This run uses the ASAP7 PDK with modified .lib files. The gates' delay, capacitance and power values were changed, so the results differ from those of the original ASAP7. The other PDK files (.lef, .gds, wire RC) are unchanged.

File: src/rtl/lx32_mem_pkg.sv
// rtl/lx32_mem_pkg.sv - shared types and constants for the lx32 memory arbiter
package lx32_mem_pkg;

  localparam int XLEN           = 32;
  localparam int STARVE_MAX_DEF = 4;

  typedef enum logic [1:0] {
    IDLE   = 2'd0,
    ACCESS = 2'd1,
    RESP   = 2'd2
  } mem_state_t;

endpackage

File: src/rtl/mem_arbiter_if.sv
// rtl/mem_arbiter_if.sv - fetch/data request channels and single-port RAM bus
interface mem_arbiter_if import lx32_mem_pkg::*; #(
  parameter int DEPTH_LOG2 = 10
);
  logic                  if_req_valid;
  logic                  if_req_ready;
  logic [XLEN-1:0]       if_addr;
  logic                  if_rsp_valid;
  logic [XLEN-1:0]       if_rdata;

  logic                  d_req_valid;
  logic                  d_req_ready;
  logic [XLEN-1:0]       d_addr;
  logic                  d_we;
  logic [3:0]            d_be;
  logic [XLEN-1:0]       d_wdata;
  logic                  d_rsp_valid;
  logic [XLEN-1:0]       d_rdata;

  logic                  mem_en;
  logic                  mem_we;
  logic [3:0]            mem_be;
  logic [DEPTH_LOG2-1:0] mem_addr;
  logic [XLEN-1:0]       mem_wdata;
  logic [XLEN-1:0]       mem_rdata;

  modport slave (
    input  if_req_valid, if_addr, d_req_valid, d_addr, d_we, d_be, d_wdata, mem_rdata,
    output if_req_ready, if_rsp_valid, if_rdata, d_req_ready, d_rsp_valid, d_rdata,
           mem_en, mem_we, mem_be, mem_addr, mem_wdata
  );

  modport master (
    output if_req_valid, if_addr, d_req_valid, d_addr, d_we, d_be, d_wdata, mem_rdata,
    input  if_req_ready, if_rsp_valid, if_rdata, d_req_ready, d_rsp_valid, d_rdata,
           mem_en, mem_we, mem_be, mem_addr, mem_wdata
  );
endinterface

File: src/rtl/mem_arb_sel.sv
// rtl/mem_arb_sel.sv - data-over-fetch grant selection with bounded fetch starvation
module mem_arb_sel import lx32_mem_pkg::*; #(
  parameter int STARVE_MAX = STARVE_MAX_DEF
) (
  input  logic clk,
  input  logic rst,
  input  logic grant_en,
  input  logic if_valid,
  input  logic d_valid,
  output logic grant_if,
  output logic grant_d
);
  localparam int CW = $clog2(STARVE_MAX + 1);

  logic [CW-1:0] starve_cnt;
  logic          starved;

  assign starved  = (starve_cnt == CW'(STARVE_MAX));
  assign grant_d  = grant_en && d_valid && !(if_valid && starved);
  assign grant_if = grant_en && if_valid && (!d_valid || starved);

  always_ff @(posedge clk) begin
    if (rst) begin
      starve_cnt <= '0;
    end else if (grant_if) begin
      starve_cnt <= '0;
    end else if (grant_d && if_valid) begin
      if (!starved) starve_cnt <= starve_cnt + CW'(1);
    end else if (grant_en && !if_valid) begin
      starve_cnt <= '0;
    end
  end
endmodule

File: src/rtl/mem_arbiter.sv
// rtl/mem_arbiter.sv - two-requester arbiter onto a single-port RAM, fixed latency 2
module mem_arbiter import lx32_mem_pkg::*; #(
  parameter int DEPTH_LOG2 = 10,
  parameter int STARVE_MAX = STARVE_MAX_DEF
) (
  input  logic         clk,
  input  logic         rst,
  mem_arbiter_if.slave bus
);
  mem_state_t            state_q;
  logic                  first_q;
  logic                  owner_d_q;
  logic                  rd_q;
  logic                  mem_en_q;
  logic                  mem_we_q;
  logic [3:0]            mem_be_q;
  logic [DEPTH_LOG2-1:0] mem_addr_q;
  logic [XLEN-1:0]       mem_wdata_q;
  logic                  if_rsp_q;
  logic                  d_rsp_q;
  logic                  grant_en;
  logic                  grant_if;
  logic                  grant_d;

  // The cycle right after reset is kept quiet, so no grant until first_q drops.
  assign grant_en = (state_q == IDLE) && !rst && !first_q;

  mem_arb_sel #(.STARVE_MAX(STARVE_MAX)) u_sel (
    .clk      (clk),
    .rst      (rst),
    .grant_en (grant_en),
    .if_valid (bus.if_req_valid),
    .d_valid  (bus.d_req_valid),
    .grant_if (grant_if),
    .grant_d  (grant_d)
  );

  always_ff @(posedge clk) begin
    if (rst) begin
      state_q     <= IDLE;
      first_q     <= 1'b1;
      owner_d_q   <= 1'b0;
      rd_q        <= 1'b0;
      mem_en_q    <= 1'b0;
      mem_we_q    <= 1'b0;
      mem_be_q    <= '0;
      mem_addr_q  <= '0;
      mem_wdata_q <= '0;
      if_rsp_q    <= 1'b0;
      d_rsp_q     <= 1'b0;
    end else begin
      first_q <= 1'b0;
      case (state_q)
        IDLE: begin
          if (grant_d) begin
            owner_d_q   <= 1'b1;
            mem_en_q    <= 1'b1;
            mem_we_q    <= bus.d_we;
            mem_be_q    <= bus.d_be;
            mem_addr_q  <= bus.d_addr[DEPTH_LOG2+1:2];
            mem_wdata_q <= bus.d_wdata;
            state_q     <= ACCESS;
          end else if (grant_if) begin
            owner_d_q   <= 1'b0;
            mem_en_q    <= 1'b1;
            mem_we_q    <= 1'b0;
            mem_be_q    <= '0;
            mem_addr_q  <= bus.if_addr[DEPTH_LOG2+1:2];
            mem_wdata_q <= '0;
            state_q     <= ACCESS;
          end
        end
        ACCESS: begin
          mem_en_q    <= 1'b0;
          mem_we_q    <= 1'b0;
          mem_be_q    <= '0;
          mem_addr_q  <= '0;
          mem_wdata_q <= '0;
          rd_q        <= ~mem_we_q;
          if_rsp_q    <= ~owner_d_q;
          d_rsp_q     <= owner_d_q;
          state_q     <= RESP;
        end
        RESP: begin
          if_rsp_q <= 1'b0;
          d_rsp_q  <= 1'b0;
          state_q  <= IDLE;
        end
        default: state_q <= IDLE;
      endcase
    end
  end

  // Gating with rst keeps an aborted access from reaching the RAM on the reset edge.
  assign bus.mem_en       = mem_en_q & ~rst;
  assign bus.mem_we       = mem_we_q & ~rst;
  assign bus.mem_be       = rst ? 4'b0000 : mem_be_q;
  assign bus.mem_addr     = rst ? '0 : mem_addr_q;
  assign bus.mem_wdata    = rst ? '0 : mem_wdata_q;

  assign bus.if_req_ready = grant_if;
  assign bus.d_req_ready  = grant_d;
  assign bus.if_rsp_valid = if_rsp_q & ~rst;
  assign bus.d_rsp_valid  = d_rsp_q & ~rst;
  assign bus.if_rdata     = (bus.if_rsp_valid && rd_q) ? bus.mem_rdata : '0;
  assign bus.d_rdata      = (bus.d_rsp_valid && rd_q) ? bus.mem_rdata : '0;

  logic unused_addr_bits;
  assign unused_addr_bits = ^{bus.if_addr[XLEN-1:DEPTH_LOG2+2], bus.if_addr[1:0],
                              bus.d_addr[XLEN-1:DEPTH_LOG2+2], bus.d_addr[1:0]};
endmodule

File: src/flat_wrapper.sv
// flat-port wrapper written by rule: the top's interface ports become plain ports
module mem_arbiter_flat import lx32_mem_pkg::*;
#(
  parameter int DEPTH_LOG2 = 10,
  parameter int STARVE_MAX = STARVE_MAX_DEF
)
  (clk, rst, bus_if_req_valid, bus_if_addr, bus_d_req_valid, bus_d_addr, bus_d_we, bus_d_be, bus_d_wdata, bus_mem_rdata, bus_if_req_ready, bus_if_rsp_valid, bus_if_rdata, bus_d_req_ready, bus_d_rsp_valid, bus_d_rdata, bus_mem_en, bus_mem_we, bus_mem_be, bus_mem_addr, bus_mem_wdata);
  mem_arbiter_if #(.DEPTH_LOG2(DEPTH_LOG2)) bus_i ();
  input  logic clk;
  input  logic rst;
  input wire logic [$bits(bus_i.if_req_valid)-1:0] bus_if_req_valid;
  input wire logic [$bits(bus_i.if_addr)-1:0] bus_if_addr;
  input wire logic [$bits(bus_i.d_req_valid)-1:0] bus_d_req_valid;
  input wire logic [$bits(bus_i.d_addr)-1:0] bus_d_addr;
  input wire logic [$bits(bus_i.d_we)-1:0] bus_d_we;
  input wire logic [$bits(bus_i.d_be)-1:0] bus_d_be;
  input wire logic [$bits(bus_i.d_wdata)-1:0] bus_d_wdata;
  input wire logic [$bits(bus_i.mem_rdata)-1:0] bus_mem_rdata;
  output wire logic [$bits(bus_i.if_req_ready)-1:0] bus_if_req_ready;
  output wire logic [$bits(bus_i.if_rsp_valid)-1:0] bus_if_rsp_valid;
  output wire logic [$bits(bus_i.if_rdata)-1:0] bus_if_rdata;
  output wire logic [$bits(bus_i.d_req_ready)-1:0] bus_d_req_ready;
  output wire logic [$bits(bus_i.d_rsp_valid)-1:0] bus_d_rsp_valid;
  output wire logic [$bits(bus_i.d_rdata)-1:0] bus_d_rdata;
  output wire logic [$bits(bus_i.mem_en)-1:0] bus_mem_en;
  output wire logic [$bits(bus_i.mem_we)-1:0] bus_mem_we;
  output wire logic [$bits(bus_i.mem_be)-1:0] bus_mem_be;
  output wire logic [$bits(bus_i.mem_addr)-1:0] bus_mem_addr;
  output wire logic [$bits(bus_i.mem_wdata)-1:0] bus_mem_wdata;
  assign bus_i.if_req_valid = bus_if_req_valid;
  assign bus_i.if_addr = bus_if_addr;
  assign bus_i.d_req_valid = bus_d_req_valid;
  assign bus_i.d_addr = bus_d_addr;
  assign bus_i.d_we = bus_d_we;
  assign bus_i.d_be = bus_d_be;
  assign bus_i.d_wdata = bus_d_wdata;
  assign bus_i.mem_rdata = bus_mem_rdata;
  assign bus_if_req_ready = bus_i.if_req_ready;
  assign bus_if_rsp_valid = bus_i.if_rsp_valid;
  assign bus_if_rdata = bus_i.if_rdata;
  assign bus_d_req_ready = bus_i.d_req_ready;
  assign bus_d_rsp_valid = bus_i.d_rsp_valid;
  assign bus_d_rdata = bus_i.d_rdata;
  assign bus_mem_en = bus_i.mem_en;
  assign bus_mem_we = bus_i.mem_we;
  assign bus_mem_be = bus_i.mem_be;
  assign bus_mem_addr = bus_i.mem_addr;
  assign bus_mem_wdata = bus_i.mem_wdata;
  mem_arbiter #(.DEPTH_LOG2(DEPTH_LOG2), .STARVE_MAX(STARVE_MAX)) u_core (.clk(clk), .rst(rst), .bus(bus_i));
endmodule
File: config.mk
export PLATFORM = asap7
export DESIGN_NAME = mem_arbiter_flat
export DESIGN_NICKNAME = d
export VERILOG_FILES = /design/src/rtl/lx32_mem_pkg.sv /design/src/rtl/mem_arbiter_if.sv /design/src/rtl/mem_arb_sel.sv /design/src/rtl/mem_arbiter.sv /design/src/flat_wrapper.sv
export SDC_FILE = /design/constraint.sdc
export NUM_CORES = 1
export LEC_CHECK = 0
export BUFFER_PORTS_ARGS = -buffer_cell BUFx2_ASAP7_75t_R
export CORE_AREA = 1 1 11.4 11.6
export CORNER = WC
export CTS_BUF_LIST = BUFx8_ASAP7_75t_R
export DETAILED_ROUTE_END_ITERATION = 7
export DIE_AREA = 0 0 12.4 12.6
export PLACE_DENSITY = 0.92
export SYNTH_ARGS = -nofsm -noshare
export SYNTH_HDL_FRONTEND = slang
export SYNTH_SLANG_ARGS = --single-unit
export TNS_END_PERCENT = 20
export WC_NLDM_LIB_FILES = /design/modified/asap7sc7p5t_AO_RVT_SS_nldm_211120.lib /design/modified/asap7sc7p5t_INVBUF_RVT_SS_nldm_220122.lib /design/modified/asap7sc7p5t_OA_RVT_SS_nldm_211120.lib /design/modified/asap7sc7p5t_SIMPLE_RVT_SS_nldm_211120.lib /design/modified/asap7sc7p5t_SEQ_RVT_SS_nldm_220123.lib
File: constraint.sdc
# times in ps, capacitances in fF
create_clock -name clk -period 440 [get_ports clk]
set_input_delay 44 -clock clk [delete_from_list [all_inputs] [get_ports clk]]
set_output_delay 44 -clock clk [all_outputs]
set_load 5 [all_outputs]
File: asap7_excerpts/config.mk
# From asap7/config.mk (excerpt)
# The design's config.mk overrides what is set with ?=.
export DONT_USE_CELLS          = *x1p*_ASAP7* *xp*_ASAP7*
export DONT_USE_CELLS          += SDF* ICG*
export MIN_ROUTING_LAYER       ?= M2
export MIN_CLK_ROUTING_LAYER   ?= M4
export MAX_ROUTING_LAYER       ?= M7
File: asap7_excerpts/tech.lef
# From asap7/lef/asap7_tech_1x_201209.lef (excerpt)
LAYER M2
  TYPE ROUTING ;
  DIRECTION HORIZONTAL ;
  WIDTH 0.018 ;
  PITCH 0.045 0.036 ;
END M2
LAYER M3
  TYPE ROUTING ;
  DIRECTION VERTICAL ;
  PITCH 0.036 ;
  WIDTH 0.018 ;
END M3
LAYER M4
  TYPE ROUTING ;
  DIRECTION HORIZONTAL ;
  PITCH 0.048 ;
  WIDTH 0.024 ;
END M4
LAYER M5
  TYPE ROUTING ;
  DIRECTION VERTICAL ;
  PITCH 0.048 ;
  WIDTH 0.024 ;
END M5
LAYER M6
  TYPE ROUTING ;
  DIRECTION HORIZONTAL ;
  PITCH 0.064 ;
  WIDTH 0.032 ;
END M6
LAYER M7
  TYPE ROUTING ;
  DIRECTION VERTICAL ;
  PITCH 0.064 ;
  WIDTH 0.032 ;
  TYPE ROUTING ;
  DIRECTION VERTICAL ;
END M7
# From asap7/lef/asap7sc7p5t_28_R_1x_220121a.lef (excerpt)
SITE asap7sc7p5t
  CLASS CORE ;
  SIZE 0.054 BY 0.270 ;
END asap7sc7p5t
File: asap7_excerpts/setRC.tcl
# From asap7/setRC.tcl (excerpt)
# kohm/um and fF/um, for estimates until the routed wires are extracted.
set_layer_rc -layer M2 -resistance 4.62311E-02 -capacitance 1.84542E-01
set_layer_rc -layer M3 -resistance 3.63251E-02 -capacitance 1.53955E-01
set_layer_rc -layer M4 -resistance 2.03083E-02 -capacitance 1.89434E-01
set_layer_rc -layer M5 -resistance 1.93005E-02 -capacitance 1.71593E-01
set_layer_rc -layer M6 -resistance 1.18619E-02 -capacitance 1.76146E-01
set_layer_rc -layer M7 -resistance 1.25311E-02 -capacitance 1.47030E-01
set_wire_rc -signal -resistance 3.23151E-02 -capacitance 1.73323E-01
set_wire_rc -clock -resistance 5.13971E-02 -capacitance 1.44549E-01
File: asap7_excerpts/modified/cells.lib
/* modified .lib: these are not the original PDK's values */
/* Excerpt of the modified library that the flow read. Cells: for some kinds of gate, the type with
   the most instances after synthesis of the first run. It also covers part of the worst setup path
   after synthesis of the first run. Delay tables are given for some arcs of that path, cut to the
   rows and columns near its slews and loads. Of an arc's conditions, only those that set its delay
   on the path are kept. The other tables are samples, cut to their first index points. Units and
   nominal conditions, the same in each file, are given once. Other cells, attributes and tables are
   omitted. */
/* /design/modified/asap7sc7p5t_AO_RVT_SS_nldm_211120.lib (modified) */
library (asap7sc7p5t_AO_RVT_SS_nldm_211120) {
  delay_model : table_lookup;
  capacitive_load_unit (1,ff);
  leakage_power_unit : "1pW";
  time_unit : "1ps";
  voltage_unit : "1V";
  nom_voltage : 0.63;
  lu_table_template (delay_template_7x7_x1) {
    variable_1 : input_net_transition;
    variable_2 : total_output_net_capacitance;
  }
  cell (AO32x1_ASAP7_75t_R) {
    area : 0.11664;
    leakage_power () {
      value : 1458.42;
    }
    pin (Y) {
      direction : output;
      function : "(A1 * A2 * A3) + (B1 * B2)";
      max_capacitance : 46.08;
      timing () {
        related_pin : "A2";
        timing_sense : positive_unate;
        timing_type : combinational;
        when : "(A1 * A3 * B1 * !B2)";
        cell_fall (delay_template_7x7_x1) {
          index_1 ("10, 20, 40");
          index_2 ("0.72, 1.44");
          values ( \
            "41.5091, 46.5457", \
            "43.8948, 48.9338", \
            "48.5785, 53.6056" \
          );
        }
      }
    }
    pin (A1) {
      direction : input;
      capacitance : 0.476318;
    }
    pin (A2) {
      direction : input;
      capacitance : 0.390511;
    }
    pin (A3) {
      direction : input;
      capacitance : 0.439777;
    }
    pin (B1) {
      direction : input;
      capacitance : 0.4237;
    }
    pin (B2) {
      direction : input;
      capacitance : 0.380556;
    }
  }
}
/* /design/modified/asap7sc7p5t_INVBUF_RVT_SS_nldm_220122.lib (modified) */
library (asap7sc7p5t_INVBUF_RVT_SS_nldm_211120) {
  lu_table_template (delay_template_7x7_x1) {
    variable_1 : input_net_transition;
    variable_2 : total_output_net_capacitance;
  }
  cell (BUFx2_ASAP7_75t_R) {
    area : 0.0729;
    leakage_power () {
      value : 1753.89;
    }
    pin (Y) {
      direction : output;
      function : "A";
      max_capacitance : 92.16;
      timing () {
        related_pin : "A";
        timing_sense : positive_unate;
        timing_type : combinational;
        cell_fall (delay_template_7x7_x1) {
          index_1 ("20, 40");
          index_2 ("2.88, 5.76, 11.52");
          values ( \
            "45.1284, 54.6086, 72.011", \
            "53.5746, 63.0172, 80.2391" \
          );
        }
      }
    }
    pin (A) {
      direction : input;
      capacitance : 0.48624;
    }
  }
  cell (INVx1_ASAP7_75t_R) {
    area : 0.04374;
    leakage_power () {
      value : 855.661;
    }
    pin (Y) {
      direction : output;
      function : "!A";
      max_capacitance : 46.08;
    }
    pin (A) {
      direction : input;
      capacitance : 0.613492;
    }
  }
  cell (INVx2_ASAP7_75t_R) {
    area : 0.05832;
    pin (Y) {
      direction : output;
      function : "!A";
      max_capacitance : 92.16;
      timing () {
        related_pin : "A";
        timing_sense : negative_unate;
        timing_type : combinational;
        cell_fall (delay_template_7x7_x1) {
          index_1 ("80, 160");
          index_2 ("1.44, 2.88, 5.76, 11.52");
          values ( \
            "28.3719, 38.414, 53.267, 74.8357", \
            "38.1804, 52.0142, 72.8962, 103.502" \
          );
        }
      }
    }
    pin (A) {
      direction : input;
      capacitance : 1.17592;
    }
  }
}
/* /design/modified/asap7sc7p5t_OA_RVT_SS_nldm_211120.lib (modified) */
library (asap7sc7p5t_OA_RVT_SS_nldm_211120) {
  lu_table_template (delay_template_7x7_x1) {
    variable_1 : input_net_transition;
    variable_2 : total_output_net_capacitance;
  }
  cell (OA211x2_ASAP7_75t_R) {
    area : 0.11664;
    leakage_power () {
      value : 2469.19;
    }
    pin (Y) {
      direction : output;
      function : "(A1 * B * C) + (A2 * B * C)";
      max_capacitance : 92.16;
      timing () {
        related_pin : "A1";
        timing_sense : positive_unate;
        timing_type : combinational;
        cell_rise (delay_template_7x7_x1) {
          index_1 ("5, 10");
          index_2 ("1.44, 2.88");
          values ( \
            "43.8873, 51.4557", \
            "45.4968, 53.0467" \
          );
        }
      }
    }
    pin (A1) {
      direction : input;
      capacitance : 0.443468;
    }
    pin (A2) {
      direction : input;
      capacitance : 0.471775;
    }
    pin (B) {
      direction : input;
      capacitance : 0.357643;
    }
    pin (C) {
      direction : input;
      capacitance : 0.367653;
    }
  }
}
/* /design/modified/asap7sc7p5t_SIMPLE_RVT_SS_nldm_211120.lib (modified) */
library (asap7sc7p5t_SIMPLE_RVT_SS_nldm_211120) {
  lu_table_template (delay_template_7x7_x1) {
    variable_1 : input_net_transition;
    variable_2 : total_output_net_capacitance;
  }
  power_lut_template (power_template_7x7_x1) {
    variable_1 : input_transition_time;
    variable_2 : total_output_net_capacitance;
  }
  cell (AND3x1_ASAP7_75t_R) {
    area : 0.08748;
    leakage_power () {
      value : 2306.93;
    }
    pin (Y) {
      direction : output;
      function : "(A * B * C)";
      max_capacitance : 46.08;
      timing () {
        related_pin : "A";
        timing_sense : positive_unate;
        timing_type : combinational;
        cell_rise (delay_template_7x7_x1) {
          index_1 ("5, 10");
          index_2 ("0.72, 1.44, 2.88");
          values ( \
            "32.6866, 38.6328, 48.9485", \
            "33.9204, 39.8316, 50.1768" \
          );
        }
      }
      internal_power () {
        related_pin : "C";
        rise_power (power_template_7x7_x1) {
          index_1 ("5, 10");
          index_2 ("0.72, 1.44, 2.88");
          values ( \
            "0.0759247, 0.0787462, 0.0816472", \
            "0.0741128, 0.0768715, 0.0797696" \
          );
        }
      }
    }
    pin (A) {
      direction : input;
      capacitance : 0.521235;
    }
    pin (B) {
      direction : input;
      capacitance : 0.485576;
    }
    pin (C) {
      direction : input;
      capacitance : 0.484826;
    }
  }
  cell (NAND2x1_ASAP7_75t_R) {
    area : 0.08748;
    leakage_power () {
      value : 1050.5;
    }
    pin (Y) {
      direction : output;
      function : "(!A) + (!B)";
      max_capacitance : 46.08;
      timing () {
        related_pin : "A";
        timing_sense : negative_unate;
        timing_type : combinational;
        cell_rise (delay_template_7x7_x1) {
          index_1 ("5, 10");
          index_2 ("0.72, 1.44");
          values ( \
            "17.6626, 23.2631", \
            "19.6026, 25.2513" \
          );
        }
      }
    }
    pin (A) {
      direction : input;
      capacitance : 1.02664;
    }
    pin (B) {
      direction : input;
      capacitance : 1.02613;
    }
  }
  cell (NOR2x1_ASAP7_75t_R) {
    area : 0.08748;
    leakage_power () {
      value : 1433.68;
    }
    pin (Y) {
      direction : output;
      function : "(!A * !B)";
      max_capacitance : 46.08;
      timing () {
        related_pin : "A";
        timing_sense : negative_unate;
        timing_type : combinational;
        cell_rise (delay_template_7x7_x1) {
          index_1 ("5, 10, 20");
          index_2 ("0.72, 1.44");
          values ( \
            "12.8291, 17.1072", \
            "14.3307, 18.6405", \
            "16.93, 21.2721" \
          );
        }
      }
      internal_power () {
        related_pin : "B";
        rise_power (power_template_7x7_x1) {
          index_1 ("5, 10");
          index_2 ("0.72, 1.44, 2.88");
          values ( \
            "0.102066, 0.103551, 0.104367", \
            "0.0993293, 0.101111, 0.102602" \
          );
        }
      }
    }
    pin (A) {
      direction : input;
      capacitance : 0.742762;
    }
    pin (B) {
      direction : input;
      capacitance : 0.754967;
    }
  }
  cell (OR3x1_ASAP7_75t_R) {
    area : 0.08748;
    leakage_power () {
      value : 1670.42;
    }
    pin (Y) {
      direction : output;
      function : "(A) + (B) + (C)";
      max_capacitance : 46.08;
    }
    pin (A) {
      direction : input;
      capacitance : 0.499753;
    }
    pin (B) {
      direction : input;
      capacitance : 0.464922;
    }
    pin (C) {
      direction : input;
      capacitance : 0.465396;
    }
  }
  cell (OR5x1_ASAP7_75t_R) {
    area : 0.11664;
    pin (Y) {
      direction : output;
      function : "(A) + (B) + (C) + (D) + (E)";
      max_capacitance : 46.08;
      timing () {
        related_pin : "C";
        timing_sense : positive_unate;
        timing_type : combinational;
        cell_fall (delay_template_7x7_x1) {
          index_1 ("20, 40, 80");
          index_2 ("1.44, 2.88");
          values ( \
            "65.6153, 75.111", \
            "68.5099, 78.0126", \
            "74.0763, 83.5623" \
          );
        }
      }
    }
    pin (A) {
      direction : input;
      capacitance : 0.439583;
    }
    pin (B) {
      direction : input;
      capacitance : 0.395612;
    }
    pin (C) {
      direction : input;
      capacitance : 0.394207;
    }
    pin (D) {
      direction : input;
      capacitance : 0.395371;
    }
    pin (E) {
      direction : input;
      capacitance : 0.42922;
    }
  }
  cell (XOR2x2_ASAP7_75t_R) {
    area : 0.16038;
    leakage_power () {
      value : 2699.05;
    }
    pin (Y) {
      direction : output;
      function : "(A * !B) + (!A * B)";
      max_capacitance : 92.16;
      timing () {
        related_pin : "A";
        timing_sense : positive_unate;
        timing_type : combinational;
        when : "!B";
        cell_rise (delay_template_7x7_x1) {
          index_1 ("5, 10, 20");
          index_2 ("1.44, 2.88, 5.76");
          values ( \
            "26.5652, 31.4754, 39.9356", \
            "27.7366, 32.6362, 41.0904", \
            "29.7544, 34.6539, 43.0945" \
          );
        }
      }
    }
    pin (A) {
      direction : input;
      capacitance : 0.635441;
    }
    pin (B) {
      direction : input;
      capacitance : 0.675867;
    }
  }
}
/* /design/modified/asap7sc7p5t_SEQ_RVT_SS_nldm_220123.lib (modified) */
library (asap7sc7p5t_SEQ_RVT_SS_nldm_220123) {
  lu_table_template (delay_template_7x7) {
    variable_1 : input_net_transition;
    variable_2 : total_output_net_capacitance;
  }
  power_lut_template (passive_power_template_7x1) {
    variable_1 : input_transition_time;
  }
  cell (DFFHQNx1_ASAP7_75t_R) {
    area : 0.2916;
    leakage_power () {
      value : 3179.72;
    }
    pin (QN) {
      direction : output;
      function : "IQN";
      max_capacitance : 46.08;
      timing () {
        related_pin : "CLK";
        timing_sense : non_unate;
        timing_type : rising_edge;
        cell_rise (delay_template_7x7) {
          index_1 ("5, 10, 20");
          index_2 ("2.88, 5.76, 11.52");
          values ( \
            "99.7324, 123.377, 165.936", \
            "101.757, 125.397, 167.96", \
            "105.868, 129.518, 172.071" \
          );
        }
      }
    }
    pin (CLK) {
      direction : input;
      capacitance : 0.46897;
      internal_power () {
        when : "(!D * !QN)";
        fall_power (passive_power_template_7x1) {
          index_1 ("5, 10, 20");
          values ( \
            "0.243703, 0.242567, 0.240355" \
          );
        }
      }
    }
    pin (D) {
      direction : input;
      capacitance : 0.550962;
    }
    ff (IQN,IQNN) {
      clocked_on : "CLK";
      next_state : "!D";
    }
  }
}
Results with the modified .lib:
**Yosys cells after proc, flatten, opt, wreduce, memory -nomap -nowiden**

Cells that the tools add are included.

- Add/sub/neg operators: 1
- Equal/unequal tests: 5
- Multiplexer cells: 30
- Bitwise gates (word level): 7
- Reductions and logical operators: 26

Operator list:

| operator | number |
|---|---|
| 2-to-1 mux 32 bit | 5 |
| one-hot mux 32 bit (2 select lines) | 1 |
| 2-to-1 mux 10 bit | 3 |
| one-hot mux 10 bit (2 select lines) | 1 |
| 2-to-1 mux 4 bit | 3 |
| logical AND 1 bit | 11 |
| 2-to-1 mux 3 bit | 3 |
| one-hot mux 1 bit (2 select lines) | 4 |
| one-hot mux 4 bit (2 select lines) | 1 |
| nonzero test 2 bit | 4 |
| 2-to-1 mux 1 bit | 6 |
| AND reduction 2 bit | 3 |
| zero test 1 bit | 5 |
| AND 1 bit | 4 |
| 2-to-1 mux 2 bit | 2 |
| one-hot mux 2 bit (2 select lines) | 1 |
| adder 3 x 1 -> 3 bit, second input constant | 1 |
| == test 3 bit, second input constant | 1 |
| != test 3 bit, second input constant | 1 |
| NOT 1 bit | 3 |
| == test 2 x 1 -> 1 bit, second input constant | 1 |
| == test 2 bit, second input constant | 1 |
| zero test 2 bit | 1 |
| != test 2 bit, second input constant | 1 |
| other kinds (2) | 2 |

- Register bits after elaboration: 58
- Output and inout port bits: 116

**Longest topological paths before layout**

Gate-level depths: netlist of the first run.

- Depth in word-level cells: 8
- Gate-level depth with buffers: 9
- Mapped depth without buffers: 5

**Hierarchy**

A second synthesis of the first run with hierarchy kept.

- Cells, all modules: 382
- Area total of the unflattened synthesis: 46.656 µm²

Modules (own cells, without submodules):

| module | times used | cells an instance | area an instance (µm²) |
|---|---|---|---|
| mem_arbiter | 1 | 353 | 43.186 |
| mem_arb_sel | 1 | 29 | 3.470 |

**Worst setup path before layout of the first run**

OpenSTA, ideal clock, no wires.

- Path kind: register to register
- Start: register u_core.state_q[0]
- End: register u_core.mem_wdata_q[12]
- Library setup time: 9.8 ps
- Data arrival time: 402.4 ps
- Setup slack: 27.8 ps
- Stages on the path, launching flop included: 7
- Period minus slack after synthesis: 412.2 ps
- Cells stage by stage: DFFHQNx1 INVx2 OR5x1 BUFx3 BUFx2 AO32x1 BUFx3

- Word-level cells in the longest chain between the ends: 7
- Elaborated cells on any way between the ends: 13
- Those cells by class: eq/ne (2); mux (2); reduce/logical (9)

RTL lines:

| what | RTL line | text |
|---|---|---|
| start: declaration | mem_arbiter.sv:10 | `mem_state_t state_q;` |
| start signal: assignment | mem_arbiter.sv:40 | `state_q <= IDLE;` |
| start signal: assignment | mem_arbiter.sv:62 | `state_q <= ACCESS;` |
| start signal: assignment | mem_arbiter.sv:70 | `state_q <= ACCESS;` |
| zero test 2 bit | mem_arbiter.sv:26, mem_arbiter.sv:53 |  |
| logical AND 1 bit (2 in a row) | mem_arbiter.sv:26 | `assign grant_en = (state_q == IDLE) && !rst && !first_q;` |
| logical AND 1 bit (on tied branches) (2 in a row) | mem_arb_sel.sv:19, mem_arb_sel.sv:20 |  |
| 2-to-1 mux 32 bit / != test 3 bit (equally long branches) | n/a |  |
| one-hot mux 32 bit (2 select lines) / AND reduction 2 bit (equally long branches) | n/a |  |
| end signal: assignment | mem_arbiter.sv:61 | `mem_wdata_q <= bus.d_wdata;` |
| end: declaration | mem_arbiter.sv:18 | `logic [XLEN-1:0] mem_wdata_q;` |

Parallel ways exist; a longest one is shown, timed or not.
A chain may end at the register's enable or synchronous reset.

**Final worst setup path of the first run**

- Start: register u_core.u_sel.starve_cnt[1]
- End: output bus_d_req_ready

- Word-level cells in the longest chain between the ends: 4

RTL lines:

| what | RTL line | text |
|---|---|---|
| start: declaration | mem_arb_sel.sv:15 | `logic [CW-1:0] starve_cnt;` |
| start signal: assignment | mem_arb_sel.sv:28 | `if (!starved) starve_cnt <= starve_cnt + CW'(1);` |
| == test 3 bit | mem_arb_sel.sv:18 | `assign starved = (starve_cnt == CW'(STARVE_MAX));` |
| logical AND 1 bit | mem_arb_sel.sv:19 | `assign grant_d = grant_en && d_valid && !(if_valid && starved);` |
| zero test 1 bit | mem_arb_sel.sv:19 |  |
| logical AND 1 bit | mem_arb_sel.sv:19 |  |
| end: declaration | flat_wrapper.sv:22 | `output wire logic [$bits(bus_i.d_req_ready)-1:0] bus_d_req_ready;` |

No other way between the ends.

**Cells and area after synthesis of the first run, for the excerpt's cell types**

Cells by type:

| cell | number | area of all instances (µm²) |
|---|---|---|
| AND3x1 | 85 | 7.436 |
| DFFHQNx1 | 58 | 16.913 |
| NOR2x1 | 54 | 4.724 |
| BUFx2 | 52 | 3.791 |
| AO32x1 | 40 | 4.666 |
| INVx1 | 8 | 0.350 |
| OA211x2 | 2 | 0.233 |
| NAND2x1 | 2 | 0.175 |
| OR3x1 | 2 | 0.175 |
| INVx2 | 2 | 0.117 |
| XOR2x2 | 1 | 0.160 |
| OR5x1 | 1 | 0.117 |
| types not in the excerpt (16) | 68 | 8.179 |
| total | 375 | 47.035 |

**Slew, load and delay along the worst setup path after synthesis of the first run**

OpenSTA, ideal clock, no wires.

- Path kind: register to register
- Clock arrival at the launching flip-flop: 0.0 ps

Arc by arc:

| cell | pins | edge in and out | input slew (ps) | fanout | load (fF) | cell delay (ps) |
|---|---|---|---|---|---|---|
| DFFHQNx1 | CLK -> QN | rise -> rise | 0.0 | 6 | 4.12 | 107.9 |
| INVx2 | A -> Y | rise -> fall | 84.4 | 6 | 3.44 | 42.1 |
| OR5x1 | C -> Y | fall -> fall | 45.0 | 4 | 2.15 | 73.9 |
| BUFx3 | A -> Y | fall -> fall | 35.3 | 10 | 4.23 | 49.7 |
| BUFx2 | A -> Y | fall -> fall | 26.3 | 10 | 3.88 | 51.1 |
| AO32x1 | A2 -> Y | fall -> fall | 32.0 | 1 | 0.56 | 45.6 |
| BUFx3 | A -> Y | fall -> fall | 16.6 | 1 | 0.54 | 32.1 |

- Data arrival time: 402.4 ps
- Required time: 430.2 ps
- Setup slack: 27.8 ps

Results with the modified .lib:
==> metrics.txt, run 1 <==
run status completed; cell-by-cell trace of the critical path NAND2x1, OR3x1, NAND2x2, INVx3, BUFx4f; post-synth net total around 510; area of the multi-input gates 23.1 um2; Cell Pwr Density around 3200 mW/mm2; post-route clock period utilization 0.997; number of design-rule violations left by the first detailed-router iteration just over 80; arrival time reported for the critical path endpoint 394 ps; Initial DRT Pass Iterations 4; number of CTS-inserted buffers 9; source-to-sink clock delay at the later pin of the worst-skew pair approximately 89 ps; Rows 38; CP Max Fanout 9; static leakage between 1 and 1.5 uW; standard cell core area 106 um2; wire length of the first global-routing pass ~2000 um; Seq/Total Area, Yosys 0.360; normalized max-slew margin 0.367; total area of sequential cells approximately 17 um2; wire length on M2 407 um; routed wire length per instance ~2 um; setup skew after layout about 3.7 ps; RSZ-0062 raised after global routing yes; actual slew at the worst max-slew pin 202 ps; Post-Place Worst Slack about 15 ps; Critical Path Sink Type output pin; Slew Limit Fails 0; Ant. Diodes 0; post-synth design cell area roughly 47 um2; routed wl M4 roughly 240 um; area enclosed by the die boundary between 150 and 200 um2; wire length reported by the detailed router 1350 um; synthesized netlist cell count 375; Fin Setup TNS 0 ps; largest net degree at the start of global routing 65; Reg clk slew, reported paths 24 ps; stage delay of the slowest cell on the critical path 96 ps; final hold violation count 0; count of yosys warnings during synthesis 1; number of filler cells placed in the layout roughly 520; number of clock sinks 58; TritonCTS clock tree built; detail-routed via count per cell 6.67; remaining global-route overflow 0; Port-buffer cells 208; root buffer cell BUFx8_ASAP7_75t_R; VDD IR max 1.29 mV; Die H ~13 um; worst hold slack ~8.9 ps; number of nets in the final layout ~720; Starting Density 0.442; H-tree depth 3; fraction of final layout cells sized beyond drive strength 1 0.557; WP data required around 400 ps; class of the worst hold path primary input to register; final critical-path required period roughly 440 ps; remaining routing DRC violations 0; kind of critical path register to output pin; Detail Route Antenna Nets 0; M3 layer wire length in the routed design about 620 um; slowest cell on the critical path DFFHQNx1_ASAP7_75t_R; Die W roughly 12 um; Syn-to-layout area delta 40.5%; GRT Resource Usage Total 0.100; Final setup viols 0; routed vias 4394; overall power of the completed layout ~210 uW; setup slack after layout between 1.5 and 2 ps; sort of element at the start of the critical path register; number of global-route vias before repair about 4300; Top-Level Pins roughly 250; max frequency 2.28 GHz; number of storage elements in the synthesis netlist 58; estimated wirelength of the detail-placed design slightly below 1000 um; number of maximum-capacitance constraint violations 0; Unique masters post-synth 28; average cell area after synthesis 0.125 um2; clk buf depth 2; routability-driven placement congestion ratio between 0.5 and 0.6
## layout by cell type (no fill, tap or decap), types with 5 or more instances in the layout
cell	netlist	layout
BUFx2_ASAP7_75t_R	52	240
AND3x1_ASAP7_75t_R	85	85
DFFHQNx1_ASAP7_75t_R	58	58
NOR2x1_ASAP7_75t_R	54	53
AO32x1_ASAP7_75t_R	40	40
BUFx3_ASAP7_75t_R	22	24
AND2x2_ASAP7_75t_R	14	14
BUFx8_ASAP7_75t_R	0	11
AO211x2_ASAP7_75t_R	9	9
INVx1_ASAP7_75t_R	8	6
BUFx6f_ASAP7_75t_R	4	6
INVx2_ASAP7_75t_R	2	5
AO21x1_ASAP7_75t_R	5	5
## synthesized netlist by cell type (all sizes together)
library cell  instances  area share
AO221                 1      0.0031
OAI22                 1      0.0031
NAND2                 3      0.0068
OR2                   1      0.0019
BUF                  79        0.14
OAI21                 1      0.0025
OR4                   1      0.0022
OR3                   2      0.0037
AND5                  1      0.0062
AND2                 14       0.026
DFFHQN               58        0.36
NOR2                 54        0.10
OR5                   1      0.0025
AND3                 85        0.16
AO211                 9       0.045
INV                  11       0.012
AND4                  3      0.0065
OA211                 2      0.0050
XOR2                  1      0.0034
AO32                 40       0.099
OA21                  2      0.0043
AO21                  5      0.0093
## kinds of logic (layout without fill, tap and decap cells)
kind of cell    Yosys count  after routing  synth area share
compound gates           61             61             0.171
xor+xnor                  1              1           0.00341
buf+inv                  90            298             0.152
flops                    58             58             0.360
simple gates            165            165             0.314
## flip-flops by register name (all words and copies together), names as in the netlist, 2 cells and up
signal and cells:
u_core.mem_wdata_q 32, u_core.mem_addr_q 10, u_core.mem_be_q 4, u_core.u_sel.starve_cnt 3
u_core.state_q 2
## where the power goes
part / leakage (uW) / switching [uW] / internal, uW
Clock: 0.0368 / 45.4 / 38.4
Sequential: 0.156 / 2.86 / 71.8
Combinational: 0.816 / 32.6 / 19.8
Total: 1.01 / 80.9 / 130
## routing by layer
layer / global-route usage / share of wire
M5: 0.0434 / 0.055
M7: 0 / 0
M4: 0.0697 / 0.18
M6: 0 / 0
M2: 0.185 / 0.30
M3: 0.195 / 0.46
## worst max-delay path: cells and delay by family (launching register included)
family | cells | cell delay (ps)
DFF | 1 | 96
and+or+nand+nor | 3 | 125
buffers and inverters | 2 | 82
## repair_timing
action	in CTS	in global routing
endpoints found under the hold margin	37	0
cloned	1	1
resized for setup	9	10
setup endpoints to repair	66	76
setup buffers	4	4
hold buffers	37	0
pin swaps	0	2
## stage by stage
| stage | util | cell area, um2 | instances |
|---|---|---|---|
| 2_1_floorplan | - | 47.0 | 375 |
| 3_3_place_gp | 0.562 | 59.7 | 598 |
| 3_5_place_dp | 0.562 | 59.7 | 598 |
| 4_1_cts | 0.613 | 65.2 | 654 |
| 5_1_grt | 0.621 | 66.1 | 659 |
| 6_report | 0.621 | 66.1 | 659 |
## cell type report
cell class              count  share of cell area
repair buffers            273               0.320
multi-input cells         227               0.349
clock inverters             3             0.00287
inverters                  11             0.00927
clock buffers              11              0.0291
well taps                  76              0.0335
flip-flops and latches     58               0.256
## final timing paths
| check | from | to | slack [ps] | cells after the start |
|---|---|---|---|---|
| worst max-delay path | u_core.u_sel.starve_cnt[1]$_SDFFE_PP0P_ | bus_d_req_ready | 2 | 5 |
| worst min-delay path | bus_d_addr[11] | u_core.mem_addr_q[9]$_SDFFE_PP0P_ | 9 | 3 |
| worst max register to register | u_core.state_q[0]$_SDFFE_PP0P_ | u_core.mem_addr_q[0]$_SDFFE_PP0P_ | 27 | 6 |
| worst min register to register | u_core.mem_wdata_q[30]$_SDFFE_PP0P_ | u_core.mem_wdata_q[30]$_SDFFE_PP0P_ | 107 | 2 |
(Power assumes the default switching activity.)
==> run 2: changes to the inputs <==
--- a/config.mk
+++ b/config.mk
@@ -5,12 +5,13 @@
 export SDC_FILE = /design/constraint.sdc
 export NUM_CORES = 1
 export LEC_CHECK = 0
+export ABC_AREA = 1
 export BUFFER_PORTS_ARGS = -buffer_cell BUFx2_ASAP7_75t_R
-export CORE_AREA = 1 1 11.4 11.6
+export CORE_AREA = 1 1 11.3 11.5
 export CORNER = WC
 export CTS_BUF_LIST = BUFx8_ASAP7_75t_R
 export DETAILED_ROUTE_END_ITERATION = 7
-export DIE_AREA = 0 0 12.4 12.6
+export DIE_AREA = 0 0 12.3 12.5
 export PLACE_DENSITY = 0.92
 export SYNTH_ARGS = -nofsm -noshare
 export SYNTH_HDL_FRONTEND = slang
Results with the modified .lib:
==> metrics.txt, run 2 <==
root buffer cell BUFx8_ASAP7_75t_R; Detail Route Antenna Nets 0 (unchanged); number of CTS-inserted buffers 9 (unchanged); register-to-register setup slack 17 ps (-10 ps); worst hold slack 4.29 ps (-4.60 ps); source-to-sink clock delay at the later pin of the worst-skew pair 89 ps (about the same); Die H 12.5 um (-0.79%); CP Max Fanout 3 (-6); number of clock sinks 58 (unchanged); detail-routed via count per cell 6.19 (-7.2%); Layout Cell Area excl Fill 69.1 um2 (+4.6%); clk buf depth 2 (unchanged); beginning of the worst register-to-register path u_core.state_q[1]$_SDFFE_PP0P_; Reg clk slew, reported paths 25 ps (about the same); number of maximum-capacitance constraint violations 0 (unchanged); Reg2Reg Depth 8 (+2); average cell area after synthesis 0.127 um2 (+1.4%); count of placed standard cells including taps 626 (+4.7%); Syn-to-layout area delta 52.7%; number of storage elements in the synthesis netlist 58 (unchanged); class of the worst hold path primary input to register; wire length reported by the detailed router 1260 um (-6.6%); remaining routing DRC violations 0 (unchanged); register with the most flip-flops u_core.mem_wdata_q; final critical-path required period 448 ps (+9.39 ps); max frequency 2.23 GHz (-2.1%); actual slew at the worst max-slew pin 232 ps (+29.9 ps); GRT Resource Usage Total 0.0980 (-0.00191); slowest cell on the critical path DFFHQNx1_ASAP7_75t_R; count of yosys warnings during synthesis 1 (unchanged); RSZ-0062 raised after global routing yes; Critical Path Sink Type output pin; stage delay of the slowest cell on the critical path 93 ps (-3 ps); number of design-rule violations left by the first detailed-router iteration 34 (-59%); setup skew after layout 4.40 ps (+0.694 ps); Largest register FFs 32 (unchanged); Final setup viols 1 (+1); Starting Density 0.430 (-0.0120); post-route clock period utilization 1.02 (+0.0213); violated checks setup timing; fraction of final layout cells sized beyond drive strength 1 0.534 (-0.0233); worst setup path endpoint bus_if_req_ready; commonest cells after routing, fill and taps aside 260 x BUFx2_ASAP7_75t_R, 68 x NOR2x1_ASAP7_75t_R, 65 x AND3x1_ASAP7_75t_R; arrival time reported for the critical path endpoint 404 ps (+9 ps); routed wl M4 154 um (-37%); post-synth net total 493 (-3.7%); cell with the most instances after synthesis NOR2x1_ASAP7_75t_R; routed wire length per instance 1.79 um (-13%); area enclosed by the die boundary 154 um2 (-1.6%); estimated wirelength of the detail-placed design 911 um (-7.4%); largest net degree at the start of global routing 65 (unchanged); final hold violation count 0 (unchanged); FF-to-FF End u_core.owner_d_q$_SDFFE_PP0P_; run status complete, but fails checks; Ant. Diodes 0 (unchanged); post-synth design cell area 45.3 um2 (-3.7%); top area cells in the synthesized netlist DFFHQNx1_ASAP7_75t_R 37%, NOR2x1_ASAP7_75t_R 13%, AND3x1_ASAP7_75t_R 13%, AO22x2_ASAP7_75t_R 6.1%, AO22x1_ASAP7_75t_R 5.2%; Die W 12.3 um (-0.81%); cell-by-cell trace of the critical path INVx1, NOR2x1, NAND2x2, BUFx6f, NOR2x2, AND2x4, BUFx6f; cell repeated most along the worst path BUFx6f_ASAP7_75t_R; most used flip-flop cell after synthesis DFFHQNx1_ASAP7_75t_R; wire length on M2 442 um (+8.6%); remaining global-route overflow 0 (unchanged); M3 layer wire length in the routed design 579 um (-7.2%); synthesized netlist cell count 356 (-5.1%); routed vias 4364 (-0.68%); largest registers ranked by flip-flop count u_core.mem_wdata_q x32, u_core.mem_addr_q x10, u_core.mem_be_q x4; number of filler cells placed in the layout 493 (-4.5%); standard cell core area 105 um2 (-1.0%); source of the critical timing path u_core.state_q[1]$_SDFFE_PP0P_; top cells by instance count after synthesis 69 x NOR2x1_ASAP7_75t_R, 65 x AND3x1_ASAP7_75t_R, 58 x DFFHQNx1_ASAP7_75t_R, 33 x INVx1_ASAP7_75t_R, 23 x BUFx2_ASAP7_75t_R; TritonCTS clock tree built; static leakage 1.02 uW (+1.5%); Top-Level Pins 253 (unchanged); post-route insts no fill 705 (+7.0%); wire length of the first global-routing pass 1960 um (-3.9%); WP data required 396 ps (about the same); routability-driven placement congestion ratio 0.549 (-6.6%); Cell Pwr Density 3040 mW/mm2 (-5.3%); overall power of the completed layout 210 uW (-0.89%); asr flop ratio synth 0 (unchanged); number of nets in the final layout 761 (+6.1%); share of Yosys cell area claimed by the top area cell type 0.373 (+0.0139); Slew Limit Fails 0 (unchanged); Seq/Total Area, Yosys 0.373 (+0.0139); normalized max-slew margin 0.274 (-0.0933); sort of element at the start of the critical path register; Initial DRT Pass Iterations 3 (-1); Rows 38 (unchanged); kind of critical path register to output pin; cell area after placement 61.8 um2 (+3.4%); commonest non-fill, non-tap cell in the layout BUFx2_ASAP7_75t_R; number of global-route vias before repair 4420 (+2.3%); cell type with the largest total area after synthesis DFFHQNx1_ASAP7_75t_R; VDD IR max 1.55 mV (+20%); setup slack after layout -7.88 ps (-9.39 ps); Post-Place Worst Slack 30.6 ps (+15.5 ps); Port-buffer cells 208 (unchanged); Unique masters post-synth 24 (-14%); H-tree depth 3 (unchanged)
-- run 2: area by class of cell --
| cell class | instances | area [um2] | share of cell area |
|---|---|---|---|
| timing repair buffer | 288 | 22.0 | 0.318 |
| sequential | 58 | 16.9 | 0.245 |
| tap | 76 | 2.22 | 0.0321 |
| clock inverter | 7 | 0.437 | 0.00633 |
| inverter | 34 | 1.52 | 0.0219 |
| clock buffer | 9 | 1.57 | 0.0228 |
| multi-input combinational | 233 | 24.5 | 0.354 |
-- run 2: critical path, delay by kind of cell, from the launching register on --
kind,cells,cell delay (ps)
buffers and inverters,3,110
flip-flops,1,93
AND/OR/NAND/NOR,4,111
-- run 2: power breakdown --
| group | leakage, uW | internal, uW | switching [uW] |
|---|---|---|---|
| Sequential | 0.156 | 71.6 | 2.62 |
| Combinational | 0.834 | 18.6 | 34.7 |
| Clock | 0.0345 | 33.6 | 47.7 |
-- run 2: per-stage QoR --
step | util | setup TNS (ps)
after floorplan | - | 0
after global placement | 0.587 | 0
after detailed placement | 0.587 | 0
after CTS | 0.654 | -10.9
after global routing | 0.657 | -20.2
final | 0.657 | -7.88
-- run 2: worst min-delay path by stage --
stage | from | end | slack (ps) | depth (start not counted)
CTS | bus_if_req_valid | u_core.u_sel.starve_cnt[0]$_SDFFE_PP0P_ | 0.6 | 3
floorplan | rst | u_core.first_q$_DFF_P_ | 26 | 0
finish | bus_if_addr[3] | u_core.mem_addr_q[1]$_SDFFE_PP0P_ | 4 | 3
global route | bus_if_addr[3] | u_core.mem_addr_q[1]$_SDFFE_PP0P_ | 6 | 3
global placement | bus_d_wdata[5] | u_core.mem_wdata_q[5]$_SDFFE_PP0P_ | 86 | 2
detailed placement | bus_d_wdata[8] | u_core.mem_wdata_q[8]$_SDFFE_PP0P_ | 86 | 2
-- run 2: logic make-up after synthesis --
logic type                count (synthesis)  synth area share
AOI/OAI and AO/OA                        71             0.197
buffers and inverters                    65            0.0908
and+or+nand+nor                         161             0.335
xor gates and xnor gates                  1           0.00354
DFF                                      58             0.373
-- run 2: layer usage --
layer / track usage / vias up / part of all wire
M3: 0.200 / 342 / 0.46
M5: 0.0391 / 0 / 0.067
M4: 0.0432 / 98 / 0.12
M7: 0 / - / 0
M6: 0 / 0 / 0
M1: - / 1734 / -
M2: 0.196 / 2190 / 0.35
-- run 2: timing repair --
action | 4_1_cts | 5_1_grt
cloned | 1 | 0
endpoints found under the hold margin | 46 | 1
hold buffers | 54 | 1
pin swaps | 3 | 2
setup buffers | 5 | 3
setup endpoints to repair | 66 | 66
gates resized for setup | 14 | 6
==> run 3: changes to the inputs <==
--- a/config.mk
+++ b/config.mk
@@ -7,14 +7,16 @@
 export LEC_CHECK = 0
 export ABC_AREA = 1
 export BUFFER_PORTS_ARGS = -buffer_cell BUFx2_ASAP7_75t_R
-export CORE_AREA = 1 1 11.3 11.5
+export CORE_AREA = 1 1 12.3 12.5
 export CORNER = WC
 export CTS_BUF_LIST = BUFx8_ASAP7_75t_R
 export DETAILED_ROUTE_END_ITERATION = 7
-export DIE_AREA = 0 0 12.3 12.5
-export PLACE_DENSITY = 0.92
+export DIE_AREA = 0 0 13.3 13.5
+export PLACE_DENSITY = 0.93
 export SYNTH_ARGS = -nofsm -noshare
 export SYNTH_HDL_FRONTEND = slang
+export SYNTH_HIERARCHICAL = 1
+export SYNTH_MINIMUM_KEEP_SIZE = 0
 export SYNTH_SLANG_ARGS = --single-unit
 export TNS_END_PERCENT = 20
 export WC_NLDM_LIB_FILES = /design/modified/asap7sc7p5t_AO_RVT_SS_nldm_211120.lib /design/modified/asap7sc7p5t_INVBUF_RVT_SS_nldm_220122.lib /design/modified/asap7sc7p5t_OA_RVT_SS_nldm_211120.lib /design/modified/asap7sc7p5t_SIMPLE_RVT_SS_nldm_211120.lib /design/modified/asap7sc7p5t_SEQ_RVT_SS_nldm_220123.lib
==> constraint.sdc (replaced) <==
# times in ps, capacitances in fF
create_clock -name clk -period 500 [get_ports clk]
set_input_delay 50 -clock clk [delete_from_list [all_inputs] [get_ports clk]]
set_output_delay 50 -clock clk [all_outputs]
set_load 5 [all_outputs]
Results with the modified .lib:
==> metrics.txt, run 3 <==
count of placed standard cells including taps 780 (+25%); clk buf depth 2 (unchanged); share of Yosys cell area claimed by the top area cell type 0.281 (-0.0922); remaining routing DRC violations 0 (unchanged); wire length on M2 499 um (+13%); routed vias 4908 (+12%); number of CTS-inserted buffers 9 (unchanged); root buffer cell BUFx8_ASAP7_75t_R; Initial DRT Pass Iterations 4 (+1); top area cells in the synthesized netlist DFFHQNx1_ASAP7_75t_R 28%, NOR2x1_ASAP7_75t_R 14%, AND3x1_ASAP7_75t_R 9.3%, NOR3x1_ASAP7_75t_R 8.8%, NOR2x2_ASAP7_75t_R 8.7%; routability-driven placement congestion ratio 0.539 (-1.7%); Detail Route Antenna Nets 0 (unchanged); wire length of the first global-routing pass 2170 um (+10%); source of the critical timing path u_core/u_sel/starve_cnt[0]$_SDFFE_PP0P_; post-synth net total 645 (+31%); GR Layer Usage M4 0.0386 (-0.00459); max frequency between 2 and 2.5 GHz; area enclosed by the die boundary 180 um2 (+17%); kind of critical path register to output pin; largest registers ranked by flip-flop count u_core/mem_wdata_q x32, u_core/mem_addr_q x10, u_core/mem_be_q x4; number of storage elements in the synthesis netlist 58 (unchanged); final hold violation count 0 (unchanged); synthesized netlist cell count 508 (+43%); area of the multi-input gates 36.6 um2 (+49%); Die W 13.3 um (+8.1%); worst hold slack 11.3 ps (+7.04 ps); GRT Resource Usage Total 0.0933 (-0.00471); post-synth design cell area 60.1 um2 (+33%); estimated wirelength of the detail-placed design 1100 um (+21%); number of filler cells placed in the layout 631 (+28%); normalized max-slew margin 0.501 (+0.227); CP Max Fanout 7 (+4); Reg clk slew, reported paths 28 ps (+4 ps); Reg2Reg Depth 8 (unchanged); post-route insts no fill 806 (+14%); cell type with the largest total area after synthesis DFFHQNx1_ASAP7_75t_R; remaining global-route overflow 0 (unchanged); post-route clock period utilization 0.981; register with the most flip-flops u_core/mem_wdata_q; number of design-rule violations left by the first detailed-router iteration 58 (+71%); Port-buffer cells 208 (unchanged); most used flip-flop cell after synthesis DFFHQNx1_ASAP7_75t_R; H-tree depth 3 (unchanged); grt M2 use 0.189 (-0.00736); Layout Cell Area excl Fill 80.3 um2 (+16%); number of buffers inserted for hold repair after clock tree synthesis 0 (-100%); busiest layer in global routing M3; cell with the most instances after synthesis NOR2x1_ASAP7_75t_R; register-to-register setup slack 17 ps (about the same); M3 layer wire length in the routed design 678 um (+17%); count of yosys warnings during synthesis 34 (+33); Cell Pwr Density 2740 mW/mm2 (-9.9%); overall power of the completed layout 220 uW (+4.6%); Ant. Diodes 0 (unchanged); standard cell core area 127 um2 (+21%); beginning of the worst register-to-register path u_core/u_sel/starve_cnt[0]$_SDFFE_PP0P_; Seq/Total Area, Yosys 0.281 (-0.0922); Die H 13.5 um (+8.0%); wire length reported by the detailed router 1410 um (+12%); Largest register FFs 32 (unchanged); Starting Density 0.472 (+0.0419); Fin Setup TNS 0 ps (+7.88 ps); M3 Usage GRT 0.192 (-0.00848); sort of element at the start of the critical path register; TritonCTS clock tree built; WP data required 450 ps (+54 ps); final critical-path required period around 490 ps; commonest cells after routing, fill and taps aside 207 x BUFx2_ASAP7_75t_R, 93 x NOR2x1_ASAP7_75t_R, 64 x AND3x1_ASAP7_75t_R; Rows 42 (+11%); number of global-route vias before repair 4730 (+7.0%); routed wire length per instance 1.75 um (-1.9%); Slew Limit Fails 0 (unchanged); number of clock sinks 58 (unchanged); Final setup viols 0 (-1); static leakage 1.22 uW (+19%); Top-Level Pins 253 (unchanged); setup skew after layout 4.44 ps (+0.0321 ps); arrival time reported for the critical path endpoint 441 ps (+37 ps); asr flop ratio synth 0 (unchanged); VDD IR max 1.86 mV (+20%); Unique masters post-synth 27 (+13%); source-to-sink clock delay at the later pin of the worst-skew pair 91 ps (+2 ps); routed wl M4 157 um (+1.9%); Critical Path Sink Type output pin; number of nets in the final layout 854 (+12%); run status completed; fraction of final layout cells sized beyond drive strength 1 0.463 (-0.0716); number of maximum-capacitance constraint violations 0 (unchanged); total area of sequential cells 16.9 um2 (unchanged); average cell area after synthesis 0.118 um2 (-7.0%); cell area after placement 76.8 um2 (+24%); class of the worst hold path primary input to register; largest net degree at the start of global routing 58 (-11%); FF-to-FF End u_core/mem_addr_q[0]$_SDFFE_PP0P_; top cells by instance count after synthesis 94 x NOR2x1_ASAP7_75t_R, 64 x AND3x1_ASAP7_75t_R, 63 x INVx1_ASAP7_75t_R, 58 x DFFHQNx1_ASAP7_75t_R, 44 x AOI21x1_ASAP7_75t_R; actual slew at the worst max-slew pin 160 ps (-72.7 ps); detail-routed via count per cell 6.09 (-1.6%); worst setup path endpoint bus_d_req_ready; commonest non-fill, non-tap cell in the layout BUFx2_ASAP7_75t_R; Syn-to-layout area delta 33.5%
## run 3: cell count changes after synthesis, sizes merged, moves of 2 or more
cell | before | now
AND2 | 5 | 16
AO21 | 6 | 20
AO22 | 37 | 0
AOI21 | 6 | 44
AOI211 | 0 | 2
BUF | 31 | 40
INV | 34 | 69
NOR2 | 69 | 130
NOR3 | 14 | 34
OAI21 | 20 | 9
OR2 | 1 | 13
OR4 | 2 | 0
## run 3: logic make-up after synthesis
logic type	synth area share
simple gates	0.468
flops	0.281
xor+xnor	0.00267
compound gates	0.138
buf+inv	0.111
## run 3: per-stage QoR
step                 util  setup WS (ps)
finish              0.630           9.26
global route        0.630          -3.41
CTS                 0.624           1.43
detailed placement  0.603          -19.4
global placement    0.603          -13.6
floorplan               -          -71.9
## run 3: area by class of cell
| class | instances | area share |
|---|---|---|
| inverters | 69 | 0.0407 |
| clock inverters | 7 | 0.0105 |
| multi-input cells | 341 | 0.456 |
| flip-flops and latches | 58 | 0.211 |
| well taps | 84 | 0.0305 |
| clock buffers | 9 | 0.0196 |
| repair buffers | 238 | 0.231 |
## run 3: how the worst min path moves through the flow
stage,startpoint,endpoint,cells after the start
CTS,bus_if_addr[9],u_core/mem_addr_q[7]$_SDFFE_PP0P_,5
finish,bus_if_addr[9],u_core/mem_addr_q[7]$_SDFFE_PP0P_,5
detailed placement,u_core/rd_q$_SDFFE_PP0P_,u_core/rd_q$_SDFFE_PP0P_,1
floorplan,rst,u_core/first_q$_DFF_P_,0
global route,bus_if_addr[9],u_core/mem_addr_q[7]$_SDFFE_PP0P_,5
global placement,u_core/rd_q$_SDFFE_PP0P_,u_core/rd_q$_SDFFE_PP0P_,1
## run 3: power breakdown
part / switching (uW) / internal (uW)
Clock: 49.2 / 32.1
Combinational: 48.5 / 20.7
Sequential: 2.86 / 65.1
## run 3: per-layer routing
layer  part of all wire  vias up
M7                    0        -
M4                 0.11       86
M1                    -     2013
M2                 0.35     2489
M5                0.056        0
M3                 0.48      320
M6                    0        0
## run 3: worst max-delay path: stages (launching register included)
cell and delay, ps:
DFFHQNx1_ASAP7_75t_R 112, INVx3_ASAP7_75t_R 39, NOR3x2_ASAP7_75t_R 28, AOI211x1_ASAP7_75t_R 50, BUFx10_ASAP7_75t_R 65, BUFx2_ASAP7_75t_R 54
## run 3: timing repair
item,4_1_cts,5_1_grt
pin swaps,0,0
resized for setup,3,3
endpoints found under the setup margin,29,55
cloned,1,0
setup buffers,1,8
